===== src/rtl/pipe_hazard_ctrl.sv =====
// pipe_hazard_ctrl: hazard/sequencing controller for the F/D/E/M/W pipeline.
//   Emits per-stage stall (hold) and flush (bubble) enables for load-use,
//   CSR read-after-write, branch redirect, data-memory wait (with optional
//   timeout -> bus error trap) and trap flush.
// Ports:
//   clk_i, rstn_i                 clock, async active-low reset
//   rs1D_i/rs2D_i/uses_rs*D_i     D-stage source operands
//   csr_readD_i                   D reads a CSR
//   rdE_i, is_loadE_i             E-stage destination / load flag
//   csr_writeE_i, csr_writeM_i    pending CSR writes in E/M
//   branch_takenE_i               E redirects fetch
//   mem_reqM_i, mem_ack_i         M data-memory handshake
//   trapM_i                       trap committed at M
//   stall*_o, flush*_o            stage hold / bubble enables (combinational)
//   redirect_o, bus_err_o, mem_abort_o  single-cycle pulses
//   stall_cnt_o                   wrapping count of cycles with stallD_o=1
module pipe_hazard_ctrl #(
  parameter int unsigned MEM_TIMEOUT = 255,
  parameter int unsigned CNT_W       = 32
) (
  input  logic             clk_i,
  input  logic             rstn_i,
  input  logic [4:0]       rs1D_i,
  input  logic [4:0]       rs2D_i,
  input  logic             uses_rs1D_i,
  input  logic             uses_rs2D_i,
  input  logic             csr_readD_i,
  input  logic [4:0]       rdE_i,
  input  logic             is_loadE_i,
  input  logic             csr_writeE_i,
  input  logic             csr_writeM_i,
  input  logic             branch_takenE_i,
  input  logic             mem_reqM_i,
  input  logic             mem_ack_i,
  input  logic             trapM_i,
  output logic             stallF_o,
  output logic             stallD_o,
  output logic             stallE_o,
  output logic             stallM_o,
  output logic             stallW_o,
  output logic             flushD_o,
  output logic             flushE_o,
  output logic             flushM_o,
  output logic             flushW_o,
  output logic             redirect_o,
  output logic             bus_err_o,
  output logic             mem_abort_o,
  output logic [CNT_W-1:0] stall_cnt_o
);

  // Counter only needs to reach MEM_TIMEOUT-1, where it saturates.
  localparam int unsigned   TW      = (MEM_TIMEOUT > 1) ? $clog2(MEM_TIMEOUT) : 1;
  localparam logic [TW-1:0] TO_LAST = (MEM_TIMEOUT == 0) ? '0 : TW'(MEM_TIMEOUT - 1);
  localparam bit            TO_EN   = (MEM_TIMEOUT != 0);

  typedef enum logic [1:0] {RUN, MEM_WAIT, TRAP} state_e;

  state_e            state_q, state_d;
  logic [TW-1:0]     tcnt_q, tcnt_d;
  logic [CNT_W-1:0]  cnt_q;

  logic in_wait, in_trap, mem_miss, tmo_hit, load_use, csr_raw;

  assign in_wait  = (state_q == MEM_WAIT);
  assign in_trap  = (state_q == TRAP);
  assign mem_miss = (state_q == RUN) && mem_reqM_i && !mem_ack_i;
  // An ack in the very cycle the limit is reached still wins over the timeout.
  assign tmo_hit  = TO_EN && in_wait && (tcnt_q == TO_LAST) && !mem_ack_i;
  assign csr_raw  = csr_readD_i && (csr_writeE_i || csr_writeM_i);
  assign load_use = is_loadE_i && (rdE_i != 5'd0) &&
                    ((uses_rs1D_i && (rs1D_i == rdE_i)) ||
                     (uses_rs2D_i && (rs2D_i == rdE_i)));

  // Output priority: trap flush > memory hold > CSR/load-use stall > branch.
  always_comb begin
    stallF_o    = 1'b0;
    stallD_o    = 1'b0;
    stallE_o    = 1'b0;
    stallM_o    = 1'b0;
    stallW_o    = 1'b0;
    flushD_o    = 1'b0;
    flushE_o    = 1'b0;
    flushM_o    = 1'b0;
    flushW_o    = 1'b0;
    redirect_o  = 1'b0;
    bus_err_o   = 1'b0;
    mem_abort_o = 1'b0;
    if (!rstn_i) begin
      // everything quiet while reset is held
    end else if (in_trap || trapM_i) begin
      flushD_o    = 1'b1;
      flushE_o    = 1'b1;
      flushM_o    = 1'b1;
      flushW_o    = 1'b1;
      redirect_o  = in_trap;
      mem_abort_o = in_wait && trapM_i;
    end else if (in_wait || mem_miss) begin
      // M holds the access; W gets a bubble so the retiring op is not repeated.
      stallF_o  = 1'b1;
      stallD_o  = 1'b1;
      stallE_o  = 1'b1;
      stallM_o  = 1'b1;
      flushW_o  = 1'b1;
      bus_err_o = tmo_hit;
    end else if (csr_raw || load_use) begin
      stallF_o = 1'b1;
      stallD_o = 1'b1;
      flushE_o = 1'b1;
    end else if (branch_takenE_i) begin
      flushD_o = 1'b1;
      flushE_o = 1'b1;
    end
  end

  always_comb begin
    state_d = state_q;
    tcnt_d  = '0;
    unique case (state_q)
      RUN: begin
        if (trapM_i)       state_d = TRAP;
        else if (mem_miss) state_d = MEM_WAIT;
      end
      MEM_WAIT: begin
        if (trapM_i)        state_d = TRAP;
        else if (mem_ack_i) state_d = RUN;
        else if (tmo_hit)   state_d = TRAP;
        else if (TO_EN && (tcnt_q != TO_LAST)) tcnt_d = tcnt_q + TW'(1);
        else                tcnt_d = tcnt_q;
      end
      TRAP:    state_d = RUN;
      default: state_d = RUN;
    endcase
  end

  always_ff @(posedge clk_i or negedge rstn_i) begin
    if (!rstn_i) begin
      state_q <= RUN;
      tcnt_q  <= '0;
      cnt_q   <= '0;
    end else begin
      state_q <= state_d;
      tcnt_q  <= tcnt_d;
      if (stallD_o) cnt_q <= cnt_q + CNT_W'(1);
    end
  end

  assign stall_cnt_o = cnt_q;

endmodule


===== config.mk =====
export PLATFORM = asap7
export DESIGN_NAME = pipe_hazard_ctrl
export DESIGN_NICKNAME = d
export VERILOG_FILES = /design/src/rtl/pipe_hazard_ctrl.sv
export SDC_FILE = /design/constraint.sdc
export NUM_CORES = 1
export LEC_CHECK = 0
export BUFFER_PORTS_ARGS = -buffer_cell BUFx2_ASAP7_75t_R
export CAP_MARGIN = 20
export CORE_MARGIN = 1
export CORE_UTILIZATION = 55
export CORNER = BC
export CTS_CLUSTER_DIAMETER = 50
export DETAILED_ROUTE_END_ITERATION = 16
export PLACE_DENSITY = 0.83
export SLEW_MARGIN = 25
export SYNTH_ARGS = -nofsm -noshare
export SYNTH_HDL_FRONTEND = slang
export SYNTH_SLANG_ARGS = --single-unit

===== constraint.sdc =====
# times in ps, capacitances in fF
create_clock -name clk_i -period 550 [get_ports clk_i]
set_input_delay 165 -clock clk_i [delete_from_list [all_inputs] [get_ports clk_i]]
set_output_delay 165 -clock clk_i [all_outputs]
set_load 0.5 [all_outputs]

===== asap7_excerpts/config.mk =====
# From asap7/config.mk (excerpt)
# A value set with ?= is a default, which the design's own settings replace.
export DONT_USE_CELLS          = *x1p*_ASAP7* *xp*_ASAP7*
export DONT_USE_CELLS          += SDF* ICG*
export IO_PLACER_H             ?= M4
export IO_PLACER_V             ?= M5
export MIN_ROUTING_LAYER       ?= M2
export MIN_CLK_ROUTING_LAYER   ?= M4
export MAX_ROUTING_LAYER       ?= M7

===== asap7_excerpts/tech.lef =====
# From asap7/lef/asap7_tech_1x_201209.lef (excerpt)
LAYER M1
  TYPE ROUTING ;
  DIRECTION VERTICAL ;
  PITCH 0.036 ;
  WIDTH 0.018 ;
END M1
LAYER M2
  TYPE ROUTING ;
  DIRECTION HORIZONTAL ;
  WIDTH 0.018 ;
  PITCH 0.045 0.036 ;
END M2
LAYER M3
  TYPE ROUTING ;
  DIRECTION VERTICAL ;
  PITCH 0.036 ;
  WIDTH 0.018 ;
END M3
LAYER M4
  TYPE ROUTING ;
  DIRECTION HORIZONTAL ;
  PITCH 0.048 ;
  WIDTH 0.024 ;
END M4
LAYER M5
  TYPE ROUTING ;
  DIRECTION VERTICAL ;
  PITCH 0.048 ;
  WIDTH 0.024 ;
END M5
LAYER M6
  TYPE ROUTING ;
  DIRECTION HORIZONTAL ;
  PITCH 0.064 ;
  WIDTH 0.032 ;
END M6
LAYER M7
  TYPE ROUTING ;
  DIRECTION VERTICAL ;
  PITCH 0.064 ;
  WIDTH 0.032 ;
  TYPE ROUTING ;
  DIRECTION VERTICAL ;
END M7
# From asap7/lef/asap7sc7p5t_28_R_1x_220121a.lef (excerpt)
SITE asap7sc7p5t
  CLASS CORE ;
  SIZE 0.054 BY 0.270 ;
END asap7sc7p5t

===== asap7_excerpts/setRC.tcl =====
# From asap7/setRC.tcl (excerpt)
# Resistance in kohm and capacitance in fF, per um of wire. Final timing uses extracted values instead.
set_layer_rc -layer M2 -resistance 4.62311E-02 -capacitance 1.84542E-01
set_layer_rc -layer M3 -resistance 3.63251E-02 -capacitance 1.53955E-01
set_layer_rc -layer M4 -resistance 2.03083E-02 -capacitance 1.89434E-01
set_layer_rc -layer M5 -resistance 1.93005E-02 -capacitance 1.71593E-01
set_layer_rc -layer M6 -resistance 1.18619E-02 -capacitance 1.76146E-01
set_layer_rc -layer M7 -resistance 1.25311E-02 -capacitance 1.47030E-01
set_wire_rc -signal -resistance 3.23151E-02 -capacitance 1.73323E-01
set_wire_rc -clock -resistance 5.13971E-02 -capacitance 1.44549E-01

===== asap7_excerpts/cells.lib =====
/* Parts of the Liberty data used for synthesis and timing (excerpt, values as in the source). It
   holds, for a selection of cell families, the type with the most instances after synthesis of run
   1. Some cells of the worst setup path after layout of run 1 are included. Some of that path's
   arcs have their delay table, with only the index points near the path's slews and loads. Units
   and nominal conditions, the same in each file, are given once. Everything else is left out. */
/* asap7/lib/NLDM/asap7sc7p5t_INVBUF_RVT_FF_nldm_220122.lib.gz */
library (asap7sc7p5t_INVBUF_RVT_FF_nldm_211120) {
  delay_model : table_lookup;
  capacitive_load_unit (1,ff);
  leakage_power_unit : "1pW";
  time_unit : "1ps";
  voltage_unit : "1V";
  input_threshold_pct_fall : 50;
  input_threshold_pct_rise : 50;
  nom_temperature : 0;
  nom_voltage : 0.77;
  output_threshold_pct_fall : 50;
  output_threshold_pct_rise : 50;
  slew_lower_threshold_pct_fall : 10;
  slew_lower_threshold_pct_rise : 10;
  slew_upper_threshold_pct_fall : 90;
  slew_upper_threshold_pct_rise : 90;
  operating_conditions (PVT_0P77V_0C) {
    process : 1;
    temperature : 0;
    voltage : 0.77;
  }
  lu_table_template (delay_template_7x7_x1) {
    variable_1 : input_net_transition;
    variable_2 : total_output_net_capacitance;
  }
  cell (BUFx2_ASAP7_75t_R) {
    area : 0.0729;
    pin (Y) {
      direction : output;
      function : "A";
      max_capacitance : 92.16;
      timing () {
        related_pin : "A";
        timing_sense : positive_unate;
        timing_type : combinational;
        cell_rise (delay_template_7x7_x1) {
          index_1 ("5, 10");
          index_2 ("1.44, 2.88, 5.76");
          values ( \
            "12.833, 15.1458, 19.2469", \
            "14.375, 16.6819, 20.7855" \
          );
        }
      }
    }
    pin (A) {
      direction : input;
      capacitance : 0.577042;
    }
  }
  cell (INVx1_ASAP7_75t_R) {
    area : 0.04374;
    leakage_power () {
      value : 32.6162;
    }
    pin (Y) {
      direction : output;
      function : "!A";
      max_capacitance : 46.08;
      timing () {
        related_pin : "A";
        timing_sense : negative_unate;
        timing_type : combinational;
        cell_rise (delay_template_7x7_x1) {
          index_1 ("5, 10");
          index_2 ("0.72, 1.44, 2.88");
          values ( \
            "5.14806, 7.10554, 10.9386", \
            "6.61307, 8.77241, 12.5882" \
          );
        }
      }
    }
    pin (A) {
      direction : input;
      capacitance : 0.683716;
    }
  }
}
/* asap7/lib/NLDM/asap7sc7p5t_OA_RVT_FF_nldm_211120.lib.gz */
library (asap7sc7p5t_OA_RVT_FF_nldm_211120) {
  lu_table_template (delay_template_7x7_x1) {
    variable_1 : input_net_transition;
    variable_2 : total_output_net_capacitance;
  }
  cell (OAI21x1_ASAP7_75t_R) {
    area : 0.11664;
    pin (Y) {
      direction : output;
      function : "(!A1 * !A2) + (!B)";
      max_capacitance : 46.08;
      timing () {
        related_pin : "A2";
        timing_sense : negative_unate;
        timing_type : combinational;
        cell_fall (delay_template_7x7_x1) {
          index_1 ("10, 20");
          index_2 ("0.72, 1.44, 2.88");
          values ( \
            "7.03989, 8.62288, 11.5487", \
            "8.36556, 10.1542, 13.3661" \
          );
        }
      }
    }
    pin (A1) {
      direction : input;
      capacitance : 1.23921;
    }
    pin (A2) {
      direction : input;
      capacitance : 1.07892;
    }
    pin (B) {
      direction : input;
      capacitance : 1.37889;
    }
  }
}
/* asap7/lib/NLDM/asap7sc7p5t_SIMPLE_RVT_FF_nldm_211120.lib.gz */
library (asap7sc7p5t_SIMPLE_RVT_FF_nldm_250407) {
  lu_table_template (delay_template_7x7) {
    variable_1 : input_net_transition;
    variable_2 : total_output_net_capacitance;
  }
  cell (AND3x1_ASAP7_75t_R) {
    area : 0.08748;
    pin (Y) {
      direction : output;
      function : "(A * B * C)";
      max_capacitance : 46.08;
      timing () {
        related_pin : "B";
        timing_sense : positive_unate;
        timing_type : combinational;
        cell_rise (delay_template_7x7) {
          index_1 ("5, 10");
          index_2 ("0.72, 1.44, 2.88");
          values ( \
            "16.7725, 19.377, 23.8259", \
            "17.7186, 20.3156, 24.7689" \
          );
        }
      }
    }
    pin (A) {
      direction : input;
      capacitance : 0.653322;
    }
    pin (B) {
      direction : input;
      capacitance : 0.612447;
    }
    pin (C) {
      direction : input;
      capacitance : 0.645417;
    }
  }
  cell (XNOR2x2_ASAP7_75t_R) {
    area : 0.16038;
    cell_leakage_power : 154.365;
    leakage_power () {
      value : 154.365;
    }
    pin (Y) {
      direction : output;
      function : "(A * B) + (!A * !B)";
      max_capacitance : 92.16;
      timing () {
        related_pin : "A";
        timing_sense : non_unate;
        timing_type : combinational;
        cell_rise (delay_template_7x7) {
          index_1 ("10, 20");
          index_2 ("1.44, 2.88");
          values ( \
            "21.8907, 24.1635", \
            "23.9129, 26.1828" \
          );
        }
      }
    }
    pin (A) {
      direction : input;
      capacitance : 1.08224;
    }
    pin (B) {
      direction : input;
      capacitance : 1.01434;
    }
  }
}
/* asap7/lib/NLDM/asap7sc7p5t_SEQ_RVT_FF_nldm_220123.lib */
library (asap7sc7p5t_SEQ_RVT_FF_nldm_220123) {
  cell (DFFASRHQNx1_ASAP7_75t_R) {
    area : 0.37908;
    leakage_power () {
      value : 190.671;
    }
    pin (QN) {
      direction : output;
      function : "IQN";
      max_capacitance : 46.08;
    }
    pin (CLK) {
      direction : input;
      capacitance : 0.503152;
    }
    pin (D) {
      direction : input;
      capacitance : 0.623429;
    }
    pin (RESETN) {
      direction : input;
      capacitance : 0.802909;
    }
    pin (SETN) {
      direction : input;
      capacitance : 1.16446;
    }
    ff (IQN,IQNN) {
      clear : "!SETN";
      clocked_on : "CLK";
      next_state : "!D";
      preset : "!RESETN";
    }
  }
}

The excerpt's cells in the synthesized netlist of run 1
Instances and area
  DFFASRHQNx1: count 42, area 15.921 um^2
  INVx1: count 40, area 1.750 um^2
  XNOR2x2: count 38, area 6.094 um^2
  AND3x1: count 11, area 0.962 um^2
  BUFx2: count 8, area 0.583 um^2
  OAI21x1: count 4, area 0.467 um^2
  types not in the excerpt (18): count 95, area 9.244 um^2
  total: count 238, area 35.021 um^2

Worst setup path after layout of run 1, arc by arc
With extracted wires. A load is pins plus wire; the timer also models wire resistance, so a delay can differ from the table's value at that load.
Launch
  path kind: input -> output
  arrival at the input port: 165.0 ps
Arcs
  BUFx2: arc A to Y, edges rise to rise, input wire delay 0.1 ps, slew at the input 0.3 ps, load capacitance 2.98 fF, arc delay 13.7 ps, arrival at the output 178.8 ps
  XNOR2x2: arc A to Y, edges rise to rise, input wire delay 0.3 ps, slew at the input 12.2 ps, load capacitance 0.70 fF, arc delay 21.2 ps, arrival at the output 200.3 ps
  AND4x1: arc D to Y, edges rise to rise, input wire delay 0.1 ps, slew at the input 6.7 ps, load capacitance 0.64 fF, arc delay 21.4 ps, arrival at the output 221.7 ps
  AND3x1: arc B to Y, edges rise to rise, input wire delay 0.0 ps, slew at the input 9.7 ps, load capacitance 1.17 fF, arc delay 19.2 ps, arrival at the output 241.0 ps
  OAI21x1: arc A2 to Y, edges rise to fall, input wire delay 0.1 ps, slew at the input 11.6 ps, load capacitance 2.18 fF, arc delay 10.3 ps, arrival at the output 251.4 ps
  AND3x1: arc B to Y, edges fall to fall, input wire delay 0.1 ps, slew at the input 14.6 ps, load capacitance 0.79 fF, arc delay 13.9 ps, arrival at the output 265.4 ps
  INVx1: arc A to Y, edges fall to rise, input wire delay 0.1 ps, slew at the input 6.6 ps, load capacitance 0.75 fF, arc delay 5.7 ps, arrival at the output 271.1 ps
  AO21x1: arc A2 to Y, edges rise to rise, input wire delay 0.1 ps, slew at the input 6.7 ps, load capacitance 0.65 fF, arc delay 12.6 ps, arrival at the output 283.8 ps
  BUFx2: arc A to Y, edges rise to rise, input wire delay 0.1 ps, slew at the input 7.2 ps, load capacitance 0.75 fF, arc delay 12.4 ps, arrival at the output 296.2 ps
End of the path
  arrival: 296.3 ps
  data required time: 385.0 ps
  setup slack: 88.7 ps

==> flow_summary.yaml, run 1 <==
layout:
  nets: 375
  diodes: 0
  fin_cells: 407
  drive_gt1_share_pct: 39.3
  syn2layout_area_growth_pct: 24.4
clock_tree:
  ctsResizeCount: 0
  cts_max_level: 2
  clk_pin_slew_ps: 29
  numClockSinks: 42
  holdBufCountCts: 0
  clkLatencyLatePin_ps: 40
  numCtsBuffers: 5
  post-cts-setup-buffers: 0
  cts_buffer_depth: 2
  root_buffer: "BUFx2"
  cts_tree: "done"
timing:
  relSlewSlack_pct: 75.9
  grt_setup_unrepaired: "false"
  clock.fmax_mhz: 2170
  finalHoldViolCount: 0
  slew_violations: 0
  min_period_over_period_pct: 83.9
  fin_worst_skew_ps: 4.13
  setup-tns-final_ps: 0
  worst_slew_pin_slew_ps: 77.1
  final.min_clock_period_ps: 461
  finalSetupViolCount: 0
power:
  switching_power_mw: 0.0838
  leakage_nw: 21.9
  power_density_nw_per_um2: 5650
  seqPwrFrac_pct: 46.8
  internal_power_mw: 0.162
  peakVddDrop_mv: 1.29
  switching_share_pct: 34.1
  power_frac_comb_pct: 30.9
  p_clk_share_pct: 22.3
synth:
  syn_inst: 238
  yosysSeqAreaShare_pct: 45.5
  synth-warning-count: 1
  avgSynthCellArea_sq_um: 0.147
  synthArstFlopShare_pct: 100
  yosysMostFrequentCell: "DFFASRHQNx1"
  synth_ff_type: "DFFASRHQNx1"
  synth.distinct_cells: 24
  ys_ff_latch: 42
  yosysTopAreaCellShare_pct: 45.5
  synthTopCellsByArea: "DFFASRHQNx1, XNOR2x2, INVx1"
  synth_top_cell_by_area: "DFFASRHQNx1"
  netlist_top_cells_count: "DFFASRHQNx1, INVx1, XNOR2x2"
  syn_area_sq_um: 35.0
die:
  die_h_um: 9.98
  coreArea_sq_um: 62.2
  rows: 29
  die_w_um: 9.98
  initial_utilization_pct: 56.3
  ios: 71
  dieArea_sq_um: 99.6
status:
  status: "finished clean"
worst_setup_path:
  crit_buf_inv: 3
  crit_required_ps: 385
  path_delay_family: "simple AND/OR/NAND/NOR gates"
  worstSetupStartpointType: "input port"
  path_class: "in -> out"
  slowest_delay_ps: 21
  cp.depth: 9
  arrival_ps: 296
  crit_fanout: 3
  path_cells: "BUFx2 -> XNOR2x2 -> AND4x1 -> AND3x1 -> OAI21x1 -> AND3x1 -> INVx1 -> AO21x1 -> BUFx2"
  endpoint_kind: "output pin"
  slowest_stage: "AND4x1"
  reg2reg_depth: 7
grt:
  grt_pass1_vias: 2398
  grt_max_degree: 36
  grtUsageTotal_pct: 8.06
  overflow: 0
  grt_pass1_wl_um: 1040
detailed_routing:
  ant_nets: 0
  wl_m2_um: 208
  via_per_inst: 6.10
  drc: 0
  drtIter0Drc: 65
  first_pass_iters: 3
  via_count: 2483
  wl_per_cell_um: 1.53
  wl_m4_um: 67
  wirelength_um: 621
  wl_m3_um: 311
min_path:
  hold_path_depth: 2
  hold_path_class: "reg -> reg"
placement:
  io_buffers: 69
  hpwlAfterDp_um: 495
  post-place-cells: 399
  gp_congestion: 0.523
flow_run:
  cap_violations: 0
## worst reg2reg max path: cells and delay by family (launching register included)
family / cells / stage delay (ps)
AND/OR/NAND/NOR: 6 / 217
flip-flops: 1 / 55
XOR/XNOR: 1 / 21
## power groups by stage
stage / Sequential [mW] / Clock [mW] / Combinational, mW
floorplan: 0.115 / 0 / 0.0502
global placement: 0.117 / 0 / 0.0757
detailed placement: 0.118 / 0 / 0.0766
CTS: 0.115 / 0.0556 / 0.0768
global route: 0.117 / 0.0595 / 0.0801
finish: 0.115 / 0.0549 / 0.0761
## per-stage QoR
step | area (sq um) | utilization [%] | hold slack, ps | power (mW) | setup WS, ps
floorplan | 36.8 | - | 44.1 | 0.165 | 107
global placement | 43.0 | 69.2 | 46.0 | 0.193 | 89.8
detailed placement | 43.0 | 69.2 | 46.8 | 0.194 | 88.8
CTS | 43.6 | 70.1 | 47.0 | 0.247 | 88.7
global route | 43.6 | 70.1 | 49.1 | 0.256 | 82.9
finish | 43.6 | 70.1 | 47.3 | 0.246 | 88.7
## registers in the layout, summed over array words and instances (netlist names)
name and count:
tcnt_q 8, stall_cnt_o 32, state_q 2
## logic make-up after synthesis
kind of cell | share of synthesized area (%)
compound gates | 4.70
flops | 45.5
xor+xnor | 18.8
simple gates | 23.7
buf+inv | 7.08
other cells | 0.250
## final cells by class
cell class,instances,area [sq um]
Timing Repair Buffer,71,5.21
Clock buffer,7,0.510
Sequential cell,42,15.9
Fill cell,345,18.6
Tap cell,58,1.69
Clock inverter,1,0.0729
Inverter,40,1.75
Multi-Input combinational cell,145,16.5
Tie cell,43,1.88
## cells in the final DEF, fill, tap and decap left out, types with 8 or more instances in the layout
| cell type | synthesis | layout |
|---|---|---|
| BUFx2 | 8 | 76 |
| DFFASRHQNx1 | 42 | 42 |
| TIEHIx1 | 1 | 42 |
| INVx1 | 40 | 40 |
| XNOR2x2 | 38 | 38 |
| OR3x1 | 20 | 20 |
| OR4x1 | 15 | 15 |
| AND3x1 | 11 | 11 |
| NOR2x1 | 8 | 8 |
| NAND2x1 | 8 | 8 |
| OR5x1 | 8 | 8 |
| AND2x2 | 8 | 8 |
## per-layer routing
layer | part of all wire (%) | up-vias | global-route usage, %
M7 | 0 | - | 0
M6 | 0 | 0 | 0
M5 | 5.5 | 0 | 3.30
M4 | 11 | 51 | 3.70
M3 | 50 | 145 | 16.3
M2 | 33 | 1336 | 16.3
M1 | - | 951 | -
## final timing paths
kind,start,end,slack [ps]
worst min register to register,stall_cnt_o[27],stall_cnt_o[27],47
min in group asynchronous,rstn_i,state_q[0],126
worst min-delay path,stall_cnt_o[27],stall_cnt_o[27],47
max in group asynchronous,rstn_i,stall_cnt_o[9],362
worst max register to register,stall_cnt_o[2],stall_cnt_o[22],245
worst max-delay path,rdE_i[3],flushE_o,89
Note: power is estimated with default switching activity, not from simulation.
==> run 2, diff against run 1 <==
- CORE_UTILIZATION: 55 -> 49
- PLACE_DENSITY: 0.83 -> 0.78
- clock period: 550 -> 393 ps (I/O delays scaled with it)
==> run 2 against run 1 <==
Combinational power grew 41%. Sequential power grew 40%. Routed wire length grew 0.16%. Worst hold slack lost 0.22 ps. Setup slack lost 63 ps. Core utilization shrank 7.8 points. Power grew 49%. Critical path depth is the same. Register-to-register slack lost 150 ps. Die area grew 9.7%. Global-route usage shrank 1.0 points. Critical endpoint unchanged. Largest cell class unchanged.
==> flow_summary.yaml, run 2 (synthesis results as in run 1) <==
detailed_routing:
  ant_nets: 0
  wl_m4_um: 77
  drtIter0Drc: 41
  first_pass_iters: 2
  wl_per_cell_um: 1.51
  wl_m2_um: 223
  drc: 0
  via_count: 2457
  wirelength_um: 622
  wl_m3_um: 295
  via_per_inst: 5.98
min_path:
  hold_path_class: "reg -> reg"
  hold_path_depth: 2
  hold_path_end: "stall_cnt_o[27]"
  min_from: "stall_cnt_o[27]"
layout:
  ff_latch_area_sq_um: 15.9
  final.fill_count: 381
  diodes: 0
  layout_common_cells: "BUFx2, DFFASRHQNx1, TIEHIx1, INVx1, XNOR2x2"
  drive_gt1_share_pct: 39.3
  syn2layout_area_growth_pct: 25.5
  nets: 375
  largest_reg_flops: 32
  mostFrequentLayoutCell: "BUFx2"
  multi_input_area_sq_um: 16.5
timing:
  slew_violations: 0
  setup-tns-final_ps: 0
  fin_worst_skew_ps: 3.63
  relSlewSlack_pct: 70.9
  finalWorstSetupSlack_ps: 25.6
  whs_ps: 47.1
  clock.fmax_mhz: 2720
  final.min_clock_period_ps: 367
  min_period_over_period_pct: 93.5
  finalHoldViolCount: 0
  grt_setup_unrepaired: "false"
  finalSetupViolCount: 0
  worst_slew_pin_slew_ps: 93.1
die:
  die_w_um: 10.5
  die_h_um: 10.5
  initial_utilization_pct: 49.7
  rows: 31
  ios: 71
  coreArea_sq_um: 70.5
  dieArea_sq_um: 109
worst_setup_path:
  path_delay_family: "simple AND/OR/NAND/NOR gates"
  path_cells: "BUFx2 -> XNOR2x2 -> AND4x1 -> AND3x1 -> OAI21x1 -> AND3x1 -> INVx1 -> AO21x1 -> BUFx2"
  crit_required_ps: 275
  slowest_stage: "AND4x1"
  reg2reg_depth: 7
  r2r-start: "stall_cnt_o[2]"
  crit_fanout: 3
  slowest_delay_ps: 22
  reg2reg_to: "stall_cnt_o[31]"
  worstSetupStartpointType: "input port"
  endpoint_kind: "output pin"
  reg2reg_setup_slack_ps: 92
  arrival_ps: 250
  crit_buf_inv: 3
  path_class: "in -> out"
grt:
  grtUsageTotal_pct: 7.05
  grt_pass1_wl_um: 1030
  overflow: 0
  grt_max_degree: 42
  grt_pass1_vias: 2377
clock_tree:
  clkLatencyLatePin_ps: 39
  cts_tree: "done"
  cts_max_level: 2
  numCtsBuffers: 5
  clk_pin_slew_ps: 27
  ctsResizeCount: 0
  holdBufCountCts: 0
  cts_buffer_depth: 2
  numClockSinks: 42
  post-cts-setup-buffers: 0
  root_buffer: "BUFx2"
power:
  peakVddDrop_mv: 2.71
  power_density_nw_per_um2: 8360
  leakage_nw: 22.2
status:
  status: "finished clean"
flow_run:
  cap_violations: 0
placement:
  gp_congestion: 0.533
  hpwlAfterDp_um: 495
  io_buffers: 69
  preCtsSetupSlack_ps: 25.7
## run 2: changes by cell type in the layout (fill, tap and decap cells not counted)
cell    before  now
BUFx12       0    1
INVx3        1    0
BUFx2       76   75
BUFx8        0    1
## run 2: routing by layer
layer	global-route usage (%)	up-vias	share of wire, %
M1	-	950	-
M2	14.4	1315	36
M3	14.0	159	47
M4	3.78	33	12
M5	2.45	0	4.2
M6	0	0	0
M7	0	-	0
## run 2: cell type report
cell class	instances	share of cell area, %
inverters	40	3.98
tie cells	43	4.28
multi-input cells	145	37.6
well taps	62	4.11
clock buffers	8	1.92
flip-flops and latches	42	36.2
repair buffers	71	11.8
## run 2: power breakdown
group | switching, mW | leakage (nW) | total [mW] | internal [mW]
clock network | 0.0509 | 0.641 | 0.100 | 0.0491
logic | 0.0431 | 17.1 | 0.107 | 0.0636
registers | 0.0224 | 4.51 | 0.161 | 0.138
total | 0.116 | 22.2 | 0.368 | 0.251
## run 2: worst min-delay path, stage by stage (launching register included)
cell and delay [ps]:
DFFASRHQNx1 44, INVx1 11, XNOR2x1 7
## run 2: worst max path at each step
stage          endpoint      start  slack (ps)  depth (start not counted)
2_1_floorplan  stallF_o  rs2D_i[1]          44                          7
3_3_place_gp   flushE_o   rdE_i[1]          27                          9
3_5_place_dp   flushE_o   rdE_i[2]          26                          9
4_1_cts        flushE_o   rdE_i[2]          26                          9
5_1_grt        flushE_o   rdE_i[2]          21                          9
6_report       flushE_o   rdE_i[3]          26                          9
## run 2: stage by stage
| step | power [mW] | instance area [sq um] | util, % | cells |
|---|---|---|---|---|
| after floorplan | 0.231 | 36.8 | - | 279 |
| after global placement | 0.270 | 43.1 | 61.1 | 403 |
| after detailed placement | 0.272 | 43.1 | 61.1 | 403 |
| after CTS | 0.369 | 43.9 | 62.3 | 411 |
| after global routing | 0.380 | 43.9 | 62.3 | 411 |
| final | 0.368 | 43.9 | 62.3 | 411 |
==> run 3, diff against run 2 <==
- clock period: 393 -> 300 ps (I/O delays scaled with it)
==> run 3 against run 2 <==
Critical path type unchanged. Setup slack worse by 31 ps. Clock-buffer cell count down 1. First-iteration DRC count increased by 76%. The flow now finishes with violations (negative setup slack). Global-route usage increased by 0.52 points. Worst hold slack got worse by 2.0 ps. Largest cell class unchanged. Core utilization rose by 1.6 points. Highest routed layer unchanged. Clock skew increased by 0.32 ps. Combinational power up 36%.
==> flow_summary.yaml, run 3 (synthesis results as in run 1) <==
placement:
  gp_congestion: 0.529
  post-place-cells: 405
  hpwlAfterDp_um: 512
  io_buffers: 69
power:
  power_frac_comb_pct: 29.7
  peakVddDrop_mv: 3.32
  leakage_nw: 23.7
  power_density_nw_per_um2: 10900
  switching_power_mw: 0.153
  internal_power_mw: 0.338
  p_clk_share_pct: 27.5
  switching_share_pct: 31.3
  seqPwrFrac_pct: 42.8
detailed_routing:
  wirelength_um: 648
  top_layer_used: "M5"
  wl_m3_um: 315
  wl_m4_um: 81
  via_count: 2462
  via_per_inst: 5.96
  drtIter0Drc: 72
  drc: 0
  wl_m2_um: 227
  wl_per_cell_um: 1.57
  first_pass_iters: 3
  ant_nets: 0
worst_setup_path:
  critPathMostFrequentCell: "AND3x1"
  crit_fanout: 3
  reg2reg_depth: 7
  crit_required_ps: 210
  slowest_stage: "AND4x1"
  worstSetupStartpointType: "input port"
  path_class: "in -> out"
  path_cells: "BUFx12f -> XNOR2x2 -> AND4x1 -> AND3x1 -> OAI21x1 -> AND3x1 -> INVx1 -> AO21x1 -> BUFx3"
  endpoint_kind: "output pin"
  slowest_delay_ps: 22
  arrival_ps: 216
grt:
  grt_max_degree: 42
  grtUsageTotal_pct: 7.57
  grt_pass1_vias: 2432
  grt_pass1_wl_um: 1090
  overflow: 0
timing:
  finalSetupViolCount: 3
  finalWorstSetupSlack_ps: -5.88
  clock.fmax_mhz: 3270
  fin_worst_skew_ps: 3.94
  worst_slew_pin_slew_ps: 91.4
  slew_violations: 0
  finalHoldViolCount: 0
  grt_setup_unrepaired: "true"
  setup-tns-final_ps: -8.44
  min_period_over_period_pct: 102
  final.min_clock_period_ps: 306
  relSlewSlack_pct: 71.4
layout:
  diodes: 0
  layout_common_cells: "BUFx2, DFFASRHQNx1, TIEHIx1, INVx1, XNOR2x2"
  mostFrequentLayoutCell: "BUFx2"
  nets: 378
  drive_gt1_share_pct: 39.9
  syn2layout_area_growth_pct: 28.8
  largest_reg_flops: 32
  fin_cells: 413
flow_run:
  cap_violations: 0
clock_tree:
  numCtsBuffers: 5
  holdBufCountCts: 0
  cts_buffer_depth: 2
  clkLatencyLatePin_ps: 40
  cts_tree: "done"
  clk_pin_slew_ps: 26
  root_buffer: "BUFx2"
  numClockSinks: 42
  cts_max_level: 2
die:
  coreArea_sq_um: 70.5
  dieArea_sq_um: 109
  die_h_um: 10.5
  initial_utilization_pct: 49.7
  rows: 31
  die_w_um: 10.5
  ios: 71
min_path:
  hold_path_class: "in -> async"
status:
  violations: "negative setup slack"
  status: "complete, but fails checks"
## run 3: cell count changes in the layout (fill, tap and decap cells not counted)
cell / delta
BUFx2: -14
BUFx3: +7
BUFx6f: +5
BUFx12f: +2
BUFx4f: +2
BUFx12: +1
BUFx8: -1
INVx1: -1
INVx2: +1
## run 3: area by class of cell
class,count,area (sq um)
Fill cell,393,25.4
Tie cell,43,1.88
Tap cell,62,1.81
Timing Repair Buffer,74,6.36
Sequential cell,42,15.9
Clock buffer,7,0.831
Multi-Input combinational cell,145,16.5
Inverter,40,1.76
## run 3: path summary, 6_finish.rpt
| path | from | endpoint | slack, ps |
|---|---|---|---|
| min | rstn_i | state_q[1] | 45 |
| min in group clk_i | stall_cnt_o[27] | stall_cnt_o[27] | 48 |
| max reg2reg | stall_cnt_o[2] | stall_cnt_o[19] | 28 |
| max | rdE_i[2] | flushE_o | -6 |
| max in group asynchronous | rstn_i | tcnt_q[6] | 190 |
| min reg2reg | stall_cnt_o[27] | stall_cnt_o[27] | 48 |
## run 3: power by group through the flow
stage | sequential [mW] | clock (mW) | combinational (mW)
after detailed placement | 0.216 | 0 | 0.142
after floorplan | 0.210 | 0 | 0.0920
after global placement | 0.215 | 0 | 0.140
final | 0.210 | 0.135 | 0.146
after CTS | 0.211 | 0.136 | 0.147
after global routing | 0.213 | 0.141 | 0.154
## run 3: worst max-delay path: cells and delay by family
family          cells  cell delay, ps
compound gates      2              23
xor+xnor            1              19
buf+inv             3              28
simple gates        3              55
## run 3: stage by stage
step | cell area [sq um] | setup slack [ps] | total power, mW | util, % | hold slack [ps]
after CTS | 45.0 | -5.83 | 0.493 | 63.8 | 45.1
final | 45.1 | -5.88 | 0.491 | 64.0 | 45.2
after floorplan | 36.8 | 7.17 | 0.302 | - | 44.1
after global routing | 45.1 | -9.95 | 0.507 | 64.0 | 44.3
after global placement | 43.3 | -9.92 | 0.355 | 61.4 | 46.3
after detailed placement | 43.3 | -13.3 | 0.357 | 61.4 | 48.0
## run 3: layer usage
metal | vias up | GRT usage [%]
M3 | 155 | 15.3
M4 | 32 | 4.15
M1 | 956 | -
M6 | 0 | 0
M5 | 0 | 2.14
M7 | - | 0
M2 | 1319 | 15.5
## run 3: repair_timing
action	CTS	global route
setup buffers	0	1
resized for setup	30	1
hold endpoints to repair	0	0
endpoints found under the setup margin	3	4
pin swaps	16	0
